==> src/rtl/ex_mem_stage.sv <==
// EX/MEM pipeline register of the 5-stage MIPS core: latches EX results, resolves
// branches and jumps into a one-cycle redirect, and runs the data-memory handshake.
module ex_mem_stage #(
    parameter int TIMEOUT = 15,
    parameter int CNT_W   = 4
) (
    input  logic        i_clk,
    input  logic        i_rst_n,
    input  logic        i_valid,
    input  logic        i_jump,
    input  logic        i_branch,
    input  logic        i_bne,
    input  logic        i_memToReg,
    input  logic        i_memWrite,
    input  logic        i_memRead,
    input  logic        i_regWrite,
    input  logic        i_zero,
    input  logic [31:0] i_aluResult,
    input  logic [31:0] i_writeData,
    input  logic [4:0]  i_writeReg,
    input  logic [31:0] i_branchTarget,
    input  logic [31:0] i_jumpTarget,
    input  logic        i_dmemAck,
    input  logic [31:0] i_dmemRdata,
    output logic        o_valid,
    output logic        o_memToReg,
    output logic        o_memWrite,
    output logic        o_memRead,
    output logic        o_regWrite,
    output logic [31:0] o_aluResult,
    output logic [31:0] o_writeData,
    output logic [4:0]  o_writeReg,
    output logic [31:0] o_readData,
    output logic        o_pcSrc,
    output logic [31:0] o_pcTarget,
    output logic        o_flush,
    output logic        o_dmemReq,
    output logic        o_dmemWe,
    output logic [31:0] o_dmemAddr,
    output logic [31:0] o_dmemWdata,
    output logic        o_busy,
    output logic        o_memErr
);

    // state  | meaning
    // S_IDLE | capturing one instruction per edge
    // S_WAIT | data-memory request outstanding, pipeline frozen
    typedef enum logic {S_IDLE, S_WAIT} state_t;

    localparam logic [CNT_W-1:0] CNT_LAST = CNT_W'(TIMEOUT - 1);

    state_t             state_q, state_d;
    logic [CNT_W-1:0]   cnt_q, cnt_d;
    logic               valid_q, valid_d;
    logic               mem_to_reg_q, mem_to_reg_d;
    logic               mem_write_q, mem_write_d;
    logic               mem_read_q, mem_read_d;
    logic               reg_write_q, reg_write_d;
    logic [31:0]        alu_result_q, alu_result_d;
    logic [31:0]        write_data_q, write_data_d;
    logic [4:0]         write_reg_q, write_reg_d;
    logic [31:0]        read_data_q, read_data_d;
    logic               pc_src_q, pc_src_d;
    logic [31:0]        pc_target_q, pc_target_d;
    logic               dmem_req_q, dmem_req_d;
    logic               dmem_we_q, dmem_we_d;
    logic               mem_err_q, mem_err_d;
    logic               taken;

    assign taken = i_jump | (i_branch & i_zero) | (i_bne & ~i_zero);

    always_comb begin
        state_d      = state_q;
        cnt_d        = cnt_q;
        valid_d      = valid_q;
        mem_to_reg_d = mem_to_reg_q;
        mem_write_d  = mem_write_q;
        mem_read_d   = mem_read_q;
        reg_write_d  = reg_write_q;
        alu_result_d = alu_result_q;
        write_data_d = write_data_q;
        write_reg_d  = write_reg_q;
        read_data_d  = read_data_q;
        pc_src_d     = 1'b0;
        pc_target_d  = pc_target_q;
        dmem_req_d   = dmem_req_q;
        dmem_we_d    = dmem_we_q;
        mem_err_d    = mem_err_q;

        if (state_q == S_IDLE) begin
            // The instruction behind a redirect is on the wrong path and is squashed here.
            if (!i_valid || pc_src_q) begin
                valid_d      = 1'b0;
                mem_to_reg_d = 1'b0;
                mem_write_d  = 1'b0;
                mem_read_d   = 1'b0;
                reg_write_d  = 1'b0;
                alu_result_d = '0;
                write_data_d = '0;
                write_reg_d  = '0;
            end else begin
                valid_d      = 1'b1;
                mem_to_reg_d = i_memToReg;
                mem_write_d  = i_memWrite;
                mem_read_d   = i_memRead;
                reg_write_d  = i_regWrite;
                alu_result_d = i_aluResult;
                write_data_d = i_writeData;
                write_reg_d  = i_writeReg;
                if (taken) begin
                    pc_src_d    = 1'b1;
                    pc_target_d = i_jump ? i_jumpTarget : i_branchTarget;
                end
                if (i_memRead || i_memWrite) begin
                    state_d    = S_WAIT;
                    dmem_req_d = 1'b1;
                    dmem_we_d  = i_memWrite;
                    cnt_d      = '0;
                end
            end
        end else begin
            if (i_dmemAck) begin
                if (!dmem_we_q) begin
                    read_data_d = i_dmemRdata;
                end
                dmem_req_d = 1'b0;
                state_d    = S_IDLE;
            end else if (cnt_q == CNT_LAST) begin
                // Abort: the load result is meaningless, so suppress its writeback.
                dmem_req_d  = 1'b0;
                mem_err_d   = 1'b1;
                read_data_d = '0;
                reg_write_d = 1'b0;
                state_d     = S_IDLE;
            end else begin
                cnt_d = cnt_q + 1'b1;
            end
        end
    end

    always_ff @(posedge i_clk or negedge i_rst_n) begin
        if (!i_rst_n) begin
            state_q      <= S_IDLE;
            cnt_q        <= '0;
            valid_q      <= 1'b0;
            mem_to_reg_q <= 1'b0;
            mem_write_q  <= 1'b0;
            mem_read_q   <= 1'b0;
            reg_write_q  <= 1'b0;
            alu_result_q <= '0;
            write_data_q <= '0;
            write_reg_q  <= '0;
            read_data_q  <= '0;
            pc_src_q     <= 1'b0;
            pc_target_q  <= '0;
            dmem_req_q   <= 1'b0;
            dmem_we_q    <= 1'b0;
            mem_err_q    <= 1'b0;
        end else begin
            state_q      <= state_d;
            cnt_q        <= cnt_d;
            valid_q      <= valid_d;
            mem_to_reg_q <= mem_to_reg_d;
            mem_write_q  <= mem_write_d;
            mem_read_q   <= mem_read_d;
            reg_write_q  <= reg_write_d;
            alu_result_q <= alu_result_d;
            write_data_q <= write_data_d;
            write_reg_q  <= write_reg_d;
            read_data_q  <= read_data_d;
            pc_src_q     <= pc_src_d;
            pc_target_q  <= pc_target_d;
            dmem_req_q   <= dmem_req_d;
            dmem_we_q    <= dmem_we_d;
            mem_err_q    <= mem_err_d;
        end
    end

    assign o_valid     = valid_q;
    assign o_memToReg  = mem_to_reg_q;
    assign o_memWrite  = mem_write_q;
    assign o_memRead   = mem_read_q;
    assign o_regWrite  = reg_write_q;
    assign o_aluResult = alu_result_q;
    assign o_writeData = write_data_q;
    assign o_writeReg  = write_reg_q;
    assign o_readData  = read_data_q;
    assign o_pcSrc     = pc_src_q;
    assign o_flush     = pc_src_q;
    assign o_pcTarget  = pc_target_q;
    assign o_dmemReq   = dmem_req_q;
    assign o_dmemWe    = dmem_we_q;
    assign o_dmemAddr  = alu_result_q;
    assign o_dmemWdata = write_data_q;
    assign o_busy      = (state_q == S_WAIT);
    assign o_memErr    = mem_err_q;

endmodule

==> config.mk <==
export PLATFORM = asap7
export DESIGN_NAME = ex_mem_stage
export DESIGN_NICKNAME = d
export VERILOG_FILES = /design/src/rtl/ex_mem_stage.sv
export SDC_FILE = /design/constraint.sdc
export NUM_CORES = 1
export LEC_CHECK = 0
export ABC_AREA = 0
export BUFFER_PORTS_ARGS = -buffer_cell BUFx4_ASAP7_75t_R
export CELL_PAD_IN_SITES_DETAIL_PLACEMENT = 1
export CELL_PAD_IN_SITES_GLOBAL_PLACEMENT = 1
export CORE_MARGIN = 1.5
export CORE_UTILIZATION = 39
export CORNER = TC
export DETAILED_ROUTE_END_ITERATION = 10
export PLACE_DENSITY_LB_ADDON = 0.1
export SLEW_MARGIN = 20
export SYNTH_ARGS = -nofsm -noshare
export SYNTH_HDL_FRONTEND = slang
export SYNTH_SLANG_ARGS = --single-unit
==> constraint.sdc <==
# times in ps, capacitances in fF
create_clock -name i_clk -period 640 [get_ports i_clk]
set_clock_uncertainty 15 [all_clocks]
set_input_delay 64 -clock i_clk [delete_from_list [all_inputs] [get_ports i_clk]]
set_output_delay 64 -clock i_clk [all_outputs]
set_load 5 [all_outputs]
==> metrics, run 1 <==
global route overflow=0; antenna-violating nets left=0; first-iteration detailed-routing DRC count=144; Req. time, crit path=690 ps; Fin. Hold Viols=0; core outline area=255 um^2; via count of the first global-routing pass=8,263; Highest Clock Rate=2330 MHz; area of the mapped netlist=101 um^2; share of flip-flops with an asynchronous set or reset after synthesis=100%; multi-input logic area=29.9 um^2; time the final worst path needs with I/O delays and setup=429 ps; I/O pins=385; power density over the cells=7440 nW/um^2; fin util=60.4%; # setup viols final=0; max-slew violation total from the final report=0; area added between synthesis and finish=53.1%; total number of placement rows=59; crit path max fanout=80; global routing usage summed across all routing layers=10.1%; width of the die=19.1 um; first-pass GRT wire length=4680 um; max-slew headroom at the worst pin=25.9%; leading cell type by number of instances after synthesis=INVx1; DRC errors left=0; Crit path arrival time=478 ps; Worst-Skew Late Latency=83 ps; HP Class=input port to register; # fillers=1,903; dominant delay contributor by cell family on the critical path=simple AND/OR/NAND/NOR gates; final period utilization=67.0%; clock edge transition at the registers on the reported setup and hold paths=15 ps; critical path class=register to register; maximum number of pins on one net before global-route repair=81; overall power consumption=1.15 mW; leading area contributor after synthesis=DFFASRHQNx1; kind of end point of the critical path=register; slowest library cell on the worst path=DFFASRHQNx1; top cells by instance count after synthesis=150 x INVx1, 147 x DFFASRHQNx1, 93 x BUFx2; Inserted Clock Buffers=17; max cap viols=0; setup bufs post-CTS=0; smallest hold slack=4.75 ps; DR pass1 iterations=3; number of buffers inserted by port buffering=384; antenna cells=0; most instantiated flip-flop cell in the synthesis netlist=DFFASRHQNx1; die height=19.1 um; post-synthesis cell count=673; CTS tree=built; DP Wirelength=2270 um; initial core utilization=39.4%; total number of nets in the final design=1,405; Yosys top cell area share=55.3%; ranking of synthesized cells by area=DFFASRHQNx1 55%, AO22x1 9.6%, BUFx2 6.7%; cell-by-cell listing of the critical path=INVx5 > OR3x2 > NOR2x2 > OA21x2; setup tns final=0 ps; Tightest Pin Transition=237 ps; stage delay of the slowest cell on the critical path=99 ps; worst-case clock buffer depth=2; Ys Warns=1; clk root buf=BUFx4; maximum level of the CTS H-tree=4; weighted congestion reported at the end of routability-driven placement=0.546; sequential cell area fraction in the yosys report=55.3%; fraction of final layout cells with drive strength greater than 1=51.2%; synth unique cells=31; die area=364 um^2; detail-routed via count per cell=6.20; FF/Latch Area=55.7 um^2; via total after detailed routing=8,420; run status=complete, no violations; maximum vdd drop=3380 uV; final WL=3100 um; count of buffer and inverter cells on the critical path=1; RSZ-0062 raised after global routing=no; final routed wire length divided by cell count=2.28 um; average cell area after synthesis=0.150 um^2; Setup crit start kind=register; leak pwr=120 nW; number of clock sinks=147; flops & latches, synth=147
-- layout make-up --
cell class	count	share of cell area, %
clock buffer	20	2.46
clock inverter	11	0.633
tap	118	2.23
tie	147	4.17
sequential	147	36.1
inverter	153	4.39
multi-input combinational	269	19.4
timing repair buffer	493	30.6
-- worst paths after layout --
| kind | start | to | slack [ps] | cells past startpoint |
|---|---|---|---|---|
| worst max-delay path | o_busy | o_pcTarget[28] | 211 | 4 |
| worst min-delay path | i_dmemAck | o_memErr | 5 | 3 |
| worst max register to register | o_busy | o_pcTarget[28] | 211 | 4 |
| worst min register to register | o_memErr | o_memErr | 42 | 1 |
| max in group asynchronous | i_rst_n | o_memWrite | 430 | 4 |
| min in group asynchronous | i_rst_n | o_aluResult[3] | 15 | 3 |
-- registers in the layout, indices dropped and copies added, names as in the netlist --
register and count:
o_aluResult 32, o_dmemWdata 32, o_pcTarget 32, o_readData 32, o_writeReg 5, cnt_q 4
o_busy 1, o_dmemReq 1, o_dmemWe 1, o_flush 1, o_memErr 1, o_memRead 1
o_memToReg 1, o_memWrite 1, o_regWrite 1, o_valid 1
-- layer usage --
layer  track usage [%]  routed length [um]  vias up
M1                   -                   -     3076
M2                20.6                1060     4457
M3                19.3                1410      646
M4                5.54                 385      241
M5                4.67                 247        0
M6                   0                   0        0
M7                   0                   0        -
-- worst reg2reg max path: stages, from the launching register on --
cell and delay (ps):
DFFASRHQNx1 99, INVx5 64, OR3x2 103, NOR2x2 78, OA21x2 51
-- per-stage QoR --
stage,area (um^2),cells,setup slack [ps]
floorplan,107,819,391
global placement,142,1219,195
detailed placement,142,1219,190
CTS,154,1357,208
global route,154,1358,189
finish,154,1358,211
-- logic make-up (layout without fill, tap and decap cells) --
logic type      after synthesis  in the layout  synth area share (%)
compound gates              185            185                  22.1
buf+inv                     256            677                  14.9
flops                       147            147                  55.3
other cells                   1            147                0.0434
simple gates                 84             84                  7.57
-- where the power goes --
part	internal, mW	leakage, nW	total, mW	switching [mW]
sequential	0.326	24.3	0.352	0.0263
clock	0.129	6.73	0.240	0.111
combinational	0.248	88.7	0.555	0.307
total	0.703	120	1.15	0.444
-- cell usage in the layout, fill, tap and decap left out, drive strengths merged --
cell type and instances:
AO32 1, NAND2 2, OR2 4, AO31 1
TIEHI 147, AO22 104, AND2 34, OA211 1
BUF 513, AO221 2, NOR2 3, OR3 34
AO211 1, INV 164, OAI21 3, OA21 33
OR4 2, AOI21 3, DFFASRHQN 147, AO21 36
AND3 5
-- what timing repair did --
action                                  in CTS  in global routing
hold endpoints to repair                   119                  2
gates resized for setup                      0                  0
hold buffers                               107                  1
endpoints found under the setup margin       0                  0
Note: power is estimated with default switching activity, not from simulation.
==> run 2, diff against run 1 <==
Settings changed: CORE_UTILIZATION 39 to 33.
Clock period 640 ps to 360 ps, I/O delays scaled along.
==> metrics, run 2 (synthesized netlist as in run 1, its figures left out) <==
run status=complete, no violations; clock edge transition at the registers on the reported setup and hold paths=16 ps (about the same); I/O pins=385 (unchanged); die area=419 um^2 (+15%); via total after detailed routing=9,389 (+12%); die height=20.5 um (+7.3%); maximum vdd drop=4200 uV (+24%); kind of end point of the critical path=primary output; crit path max fanout=65 (-19%); global routing usage summed across all routing layers=9.60% (-0.54 points); most common library cell in the layout ignoring fill and taps=BUFx4; setup tns final=0 ps (unchanged); weighted congestion reported at the end of routability-driven placement=0.570 (+4.3%); DRC errors left=0 (unchanged); # fillers=2,231 (+17%); routed length on M2=1210 um (+14%); multi-input logic area=29.9 um^2 (unchanged); area added between synthesis and finish=71.0%; Setup crit start kind=register; critical path class=register to primary output; power density over the cells=12,600 nW/um^2 (+70%); maximum number of pins on one net before global-route repair=66 (-19%); CTS tree=built; first-pass GRT wire length=5050 um (+7.9%); highest-count cells in the layout ignoring fill and taps=385 x BUFx4, 320 x BUFx2, 150 x INVx1, 147 x DFFASRHQNx1, 147 x TIEHIx1; # setup viols final=0 (unchanged); number of placed instances, taps included=1,238 (+1.6%); final WL=3450 um (+11%); Crit path arrival time=295 ps (-184 ps); initial core utilization=33.4% (-6.0 points); non-filler instance count after layout=1,592 (+17%); core outline area=301 um^2 (+18%); M3 wire length=1580 um (+12%); antenna cells=0 (unchanged); total number of nets in the final design=1,628 (+16%); WL M4=420 um (+9.1%); max-slew headroom at the worst pin=61.0% (+35 points); total number of placement rows=64 (+8.5%); antenna-violating nets left=0 (unchanged); number of buffers inserted by port buffering=384 (unchanged); Req. time, crit path=309 ps (-381 ps); maximum level of the CTS H-tree=4 (unchanged); fraction of final layout cells with drive strength greater than 1=58.7% (+7.5 points); overall power consumption=2.18 mW (+90%); number of clock sinks=147 (unchanged); max cap viols=0 (unchanged); worst-case clock buffer depth=2 (unchanged); detail-routed via count per cell=5.90 (-4.9%); Tightest Pin Transition=125 ps (-112 ps); Worst R2R Setup Slack=38 ps (-174 ps); leak pwr=139 nW (+16%); RSZ-0062 raised after global routing=no; fin util=57.1% (-3.2 points); final period utilization=96.0%; Fin. Hold Viols=0 (unchanged); Highest Clock Rate=2890 MHz; final routed wire length divided by cell count=2.17 um (-5.2%); DR pass1 iterations=3 (unchanged); smallest hold slack=4.64 ps (-0.109 ps); DP Wirelength=2380 um (+4.7%); global route overflow=0 (unchanged); number of cells upsized or downsized after cts=0 (unchanged); Worst-Skew Late Latency=84 ps (about the same); HP Class=input port to register; via count of the first global-routing pass=8,889 (+7.6%); Inserted Clock Buffers=17 (unchanged); first-iteration detailed-routing DRC count=169 (+17%); time the final worst path needs with I/O delays and setup=346 ps; clk root buf=BUFx4; FF/Latch Area=55.7 um^2 (unchanged); width of the die=20.5 um (+7.3%); max-slew violation total from the final report=0 (unchanged)
run 2: power breakdown:
group / leakage (nW) / internal [mW] / switching [mW]
sequential: 24.3 / 0.579 / 0.0464
clock: 7.09 / 0.237 / 0.207
combinational: 108 / 0.526 / 0.581
total: 139 / 1.34 / 0.834
run 2: through the flow:
step                      setup slack [ps]  instance area, um^2
after floorplan                        111                  107
after global placement                45.7                  143
after detailed placement              44.1                  143
after CTS                             23.4                  167
after global routing                 0.620                  172
final                                 14.4                  172
run 2: final timing paths:
kind | depth (start not counted) | start | end
min | 4 | i_memRead | o_dmemReq
max | 3 | o_busy | o_busy
min in group asynchronous | 5 | i_rst_n | o_aluResult[2]
max reg2reg | 5 | o_busy | o_aluResult[11]
min reg2reg | 1 | o_memErr | o_memErr
max in group asynchronous | 7 | i_rst_n | o_pcTarget[14]
run 2: repair_timing:
action,CTS,global route
setup buffers,1,0
setup endpoints to repair,1,0
hold buffers,256,63
endpoints found under the hold margin,163,26
run 2: layer usage:
metal / global-route usage, % / share of wire [%] / vias up
M1: - / - / 3523
M2: 20.1 / 35 / 5028
M3: 18.4 / 46 / 619
M4: 5.08 / 12 / 219
M5: 3.87 / 7.0 / 0
M6: 0 / 0 / 0
M7: 0 / 0 / -
run 2: cell type report:
type / count / area share, %
Clock buffer: 20 / 2.22
Clock inverter: 12 / 0.931
Inverter: 153 / 3.94
Multi-Input combinational cell: 269 / 17.4
Sequential cell: 147 / 32.4
Tap cell: 128 / 2.17
Tie cell: 147 / 3.73
Timing Repair Buffer: 716 / 37.3
run 2: critical path, stage by stage (launching register included):
cell         delay, ps
DFFASRHQNx1         77
INVx5               26
BUFx6f              36
BUFx4               51
==> run 3, diff against run 2 <==
Settings changed: CTS_BUF_LIST set to BUFx16f_ASAP7_75t_R.
==> metrics, run 3 (synthesized netlist as in run 1, its figures left out) <==
number of placed instances, taps included=1,238 (unchanged); I/O pins=385 (unchanged); Worst Setup Slack post-DPL=44.1 ps (unchanged); first-pass GRT wire length=4640 um (-8.2%); placed cell areas=143 um^2 (unchanged); count of buffer and inverter cells on the critical path=4 (+1); total number of nets in the final design=1,419 (-13%); kind of end point of the critical path=primary output; grt M3 use=16.3% (-2.1 points); final period utilization=86.8% (-9.2 points); post-route design area=158 um^2 (-8.0%); Crit path arrival time=262 ps (-33 ps); global routing usage summed across all routing layers=8.86% (-0.74 points); overall power consumption=2.20 mW (+1.0%); Critical Path Start=o_busy; non-filler instance count after layout=1,383 (-13%); HP Class=input port to register; dominant delay contributor by cell family on the critical path=buffers and inverters; DR pass1 iterations=2 (-1); global route overflow=0 (unchanged); max-slew headroom at the worst pin=42.1% (-19 points); maximum vdd drop=5460 uV (+30%); setup tns final=0 ps (unchanged); antenna cells=0 (unchanged); clk root buf=BUFx16f; GR Layer Usage M2=19.0% (-1.1 points); CTS tree=built; width of the die=20.5 um (unchanged); hold wc startpoint=i_dmemAck; initial core utilization=33.4% (unchanged); weighted congestion reported at the end of routability-driven placement=0.570 (unchanged); stage delay of the slowest cell on the critical path=60 ps (-18 ps); total number of placement rows=64 (unchanged); # fillers=2,063 (-7.5%); fin util=52.6% (-4.6 points); clock edge transition at the registers on the reported setup and hold paths=11 ps (-4 ps); RSZ-0062 raised after global routing=no; Crit Reg-Reg Startpoint=cnt_q[0]; smallest hold slack=0.484 ps (-4.16 ps); number of buffers inserted by port buffering=384 (unchanged); most utilized layer in the global route result=M2; power density over the cells=13,900 nW/um^2 (+9.8%); antenna-violating nets left=0 (unchanged); maximum level of the CTS H-tree=4 (unchanged); cell-by-cell listing of the critical path=BUFx6f > INVx5 > BUFx6f > BUFx4; via count of the first global-routing pass=8,025 (-9.7%); max-slew violation total from the final report=0 (unchanged); crit path max fanout=65 (unchanged); final routed wire length divided by cell count=2.28 um (+5.4%); Worst-Skew Late Latency=63 ps (-21 ps); detail-routed via count per cell=6.09 (+3.3%); final WL=3160 um (-8.4%); Tightest Pin Transition=185 ps (+60.4 ps); max cap viols=0 (unchanged); DP Wirelength=2380 um (unchanged); Setup crit start kind=register; die area=419 um^2 (unchanged); Highest Clock Rate=3200 MHz (+11%); number of clock sinks=147 (unchanged); leak pwr=125 nW (-9.9%); # setup viols final=0 (unchanged); first-iteration detailed-routing DRC count=125 (-26%); DRC errors left=0 (unchanged); Inserted Clock Buffers=17 (unchanged); via total after detailed routing=8,425 (-10%); critical path class=register to primary output; fraction of final layout cells with drive strength greater than 1=51.7% (-7.0 points); slowest library cell on the worst path=DFFASRHQNx1; worst-case clock buffer depth=2 (unchanged); time the final worst path needs with I/O delays and setup=313 ps (-33.0 ps); Req. time, crit path=309 ps (about the same); highest-count cells in the layout ignoring fill and taps=384 x BUFx4, 151 x INVx1, 147 x DFFASRHQNx1, 147 x TIEHIx1, 110 x BUFx2; core outline area=301 um^2 (unchanged); run status=complete, no violations; most common library cell in the layout ignoring fill and taps=BUFx4; M4 GRT Util=5.15% (+0.066 points); area added between synthesis and finish=57.3%; final setup slack of the worst path=47.4 ps (+33.0 ps); cell with the most instances on the worst path=BUFx6f; maximum number of pins on one net before global-route repair=66 (unchanged); Fin. Hold Viols=0 (unchanged); die height=20.5 um (unchanged)
-- run 3: changes by cell type in the layout (fill, tap and decap cells not counted), sizes merged --
cell / change
BUF: -212
INV: +3
-- run 3: worst paths after layout --
path | cells past startpoint | slack (ps) | end
max | 4 | 47 | o_busy
min | 4 | 0.5 | o_dmemReq
min reg2reg | 1 | 40 | o_memErr
min in group asynchronous | 3 | 4 | o_readData[17]
max reg2reg | 4 | 66 | o_readData[31]
max in group asynchronous | 4 | 191 | o_pcTarget[18]
-- run 3: layout make-up --
cell class | instances | area (um^2) | area share [%]
inverter | 153 | 6.78 | 4.28
timing repair buffer | 507 | 48.7 | 30.7
clock buffer | 17 | 5.45 | 3.44
tap | 128 | 3.73 | 2.35
multi-input combinational | 269 | 29.9 | 18.9
sequential | 147 | 55.7 | 35.2
tie | 147 | 6.43 | 4.06
clock inverter | 15 | 1.76 | 1.11
-- run 3: per-layer routing --
metal / share of wire [%] / wire length [um] / up-vias
M1: - / - / 3105
M2: 36 / 1150 / 4522
M3: 43 / 1370 / 575
M4: 13 / 395 / 223
M5: 7.6 / 241 / 0
M6: 0 / 0 / 0
M7: 0 / 0 / -
-- run 3: tightest hold or removal path, delay by kind of cell --
family,cells,cell delay (ps)
compound gates,2,20
buf+inv,2,34
-- run 3: repair_timing --
| item | 4_1_cts | 5_1_grt |
|---|---|---|
| hold buffers | 108 | 2 |
| setup endpoints to repair | 0 | 1 |
| setup buffers | 0 | 3 |
| resized for setup | 0 | 0 |
| hold endpoints to repair | 159 | 2 |
-- run 3: power by group --
part / switching (mW) / internal (mW) / total, mW
combinational: 0.551 / 0.447 / 0.998
sequential: 0.0447 / 0.581 / 0.626
clock: 0.232 / 0.343 / 0.575
total: 0.828 / 1.37 / 2.20
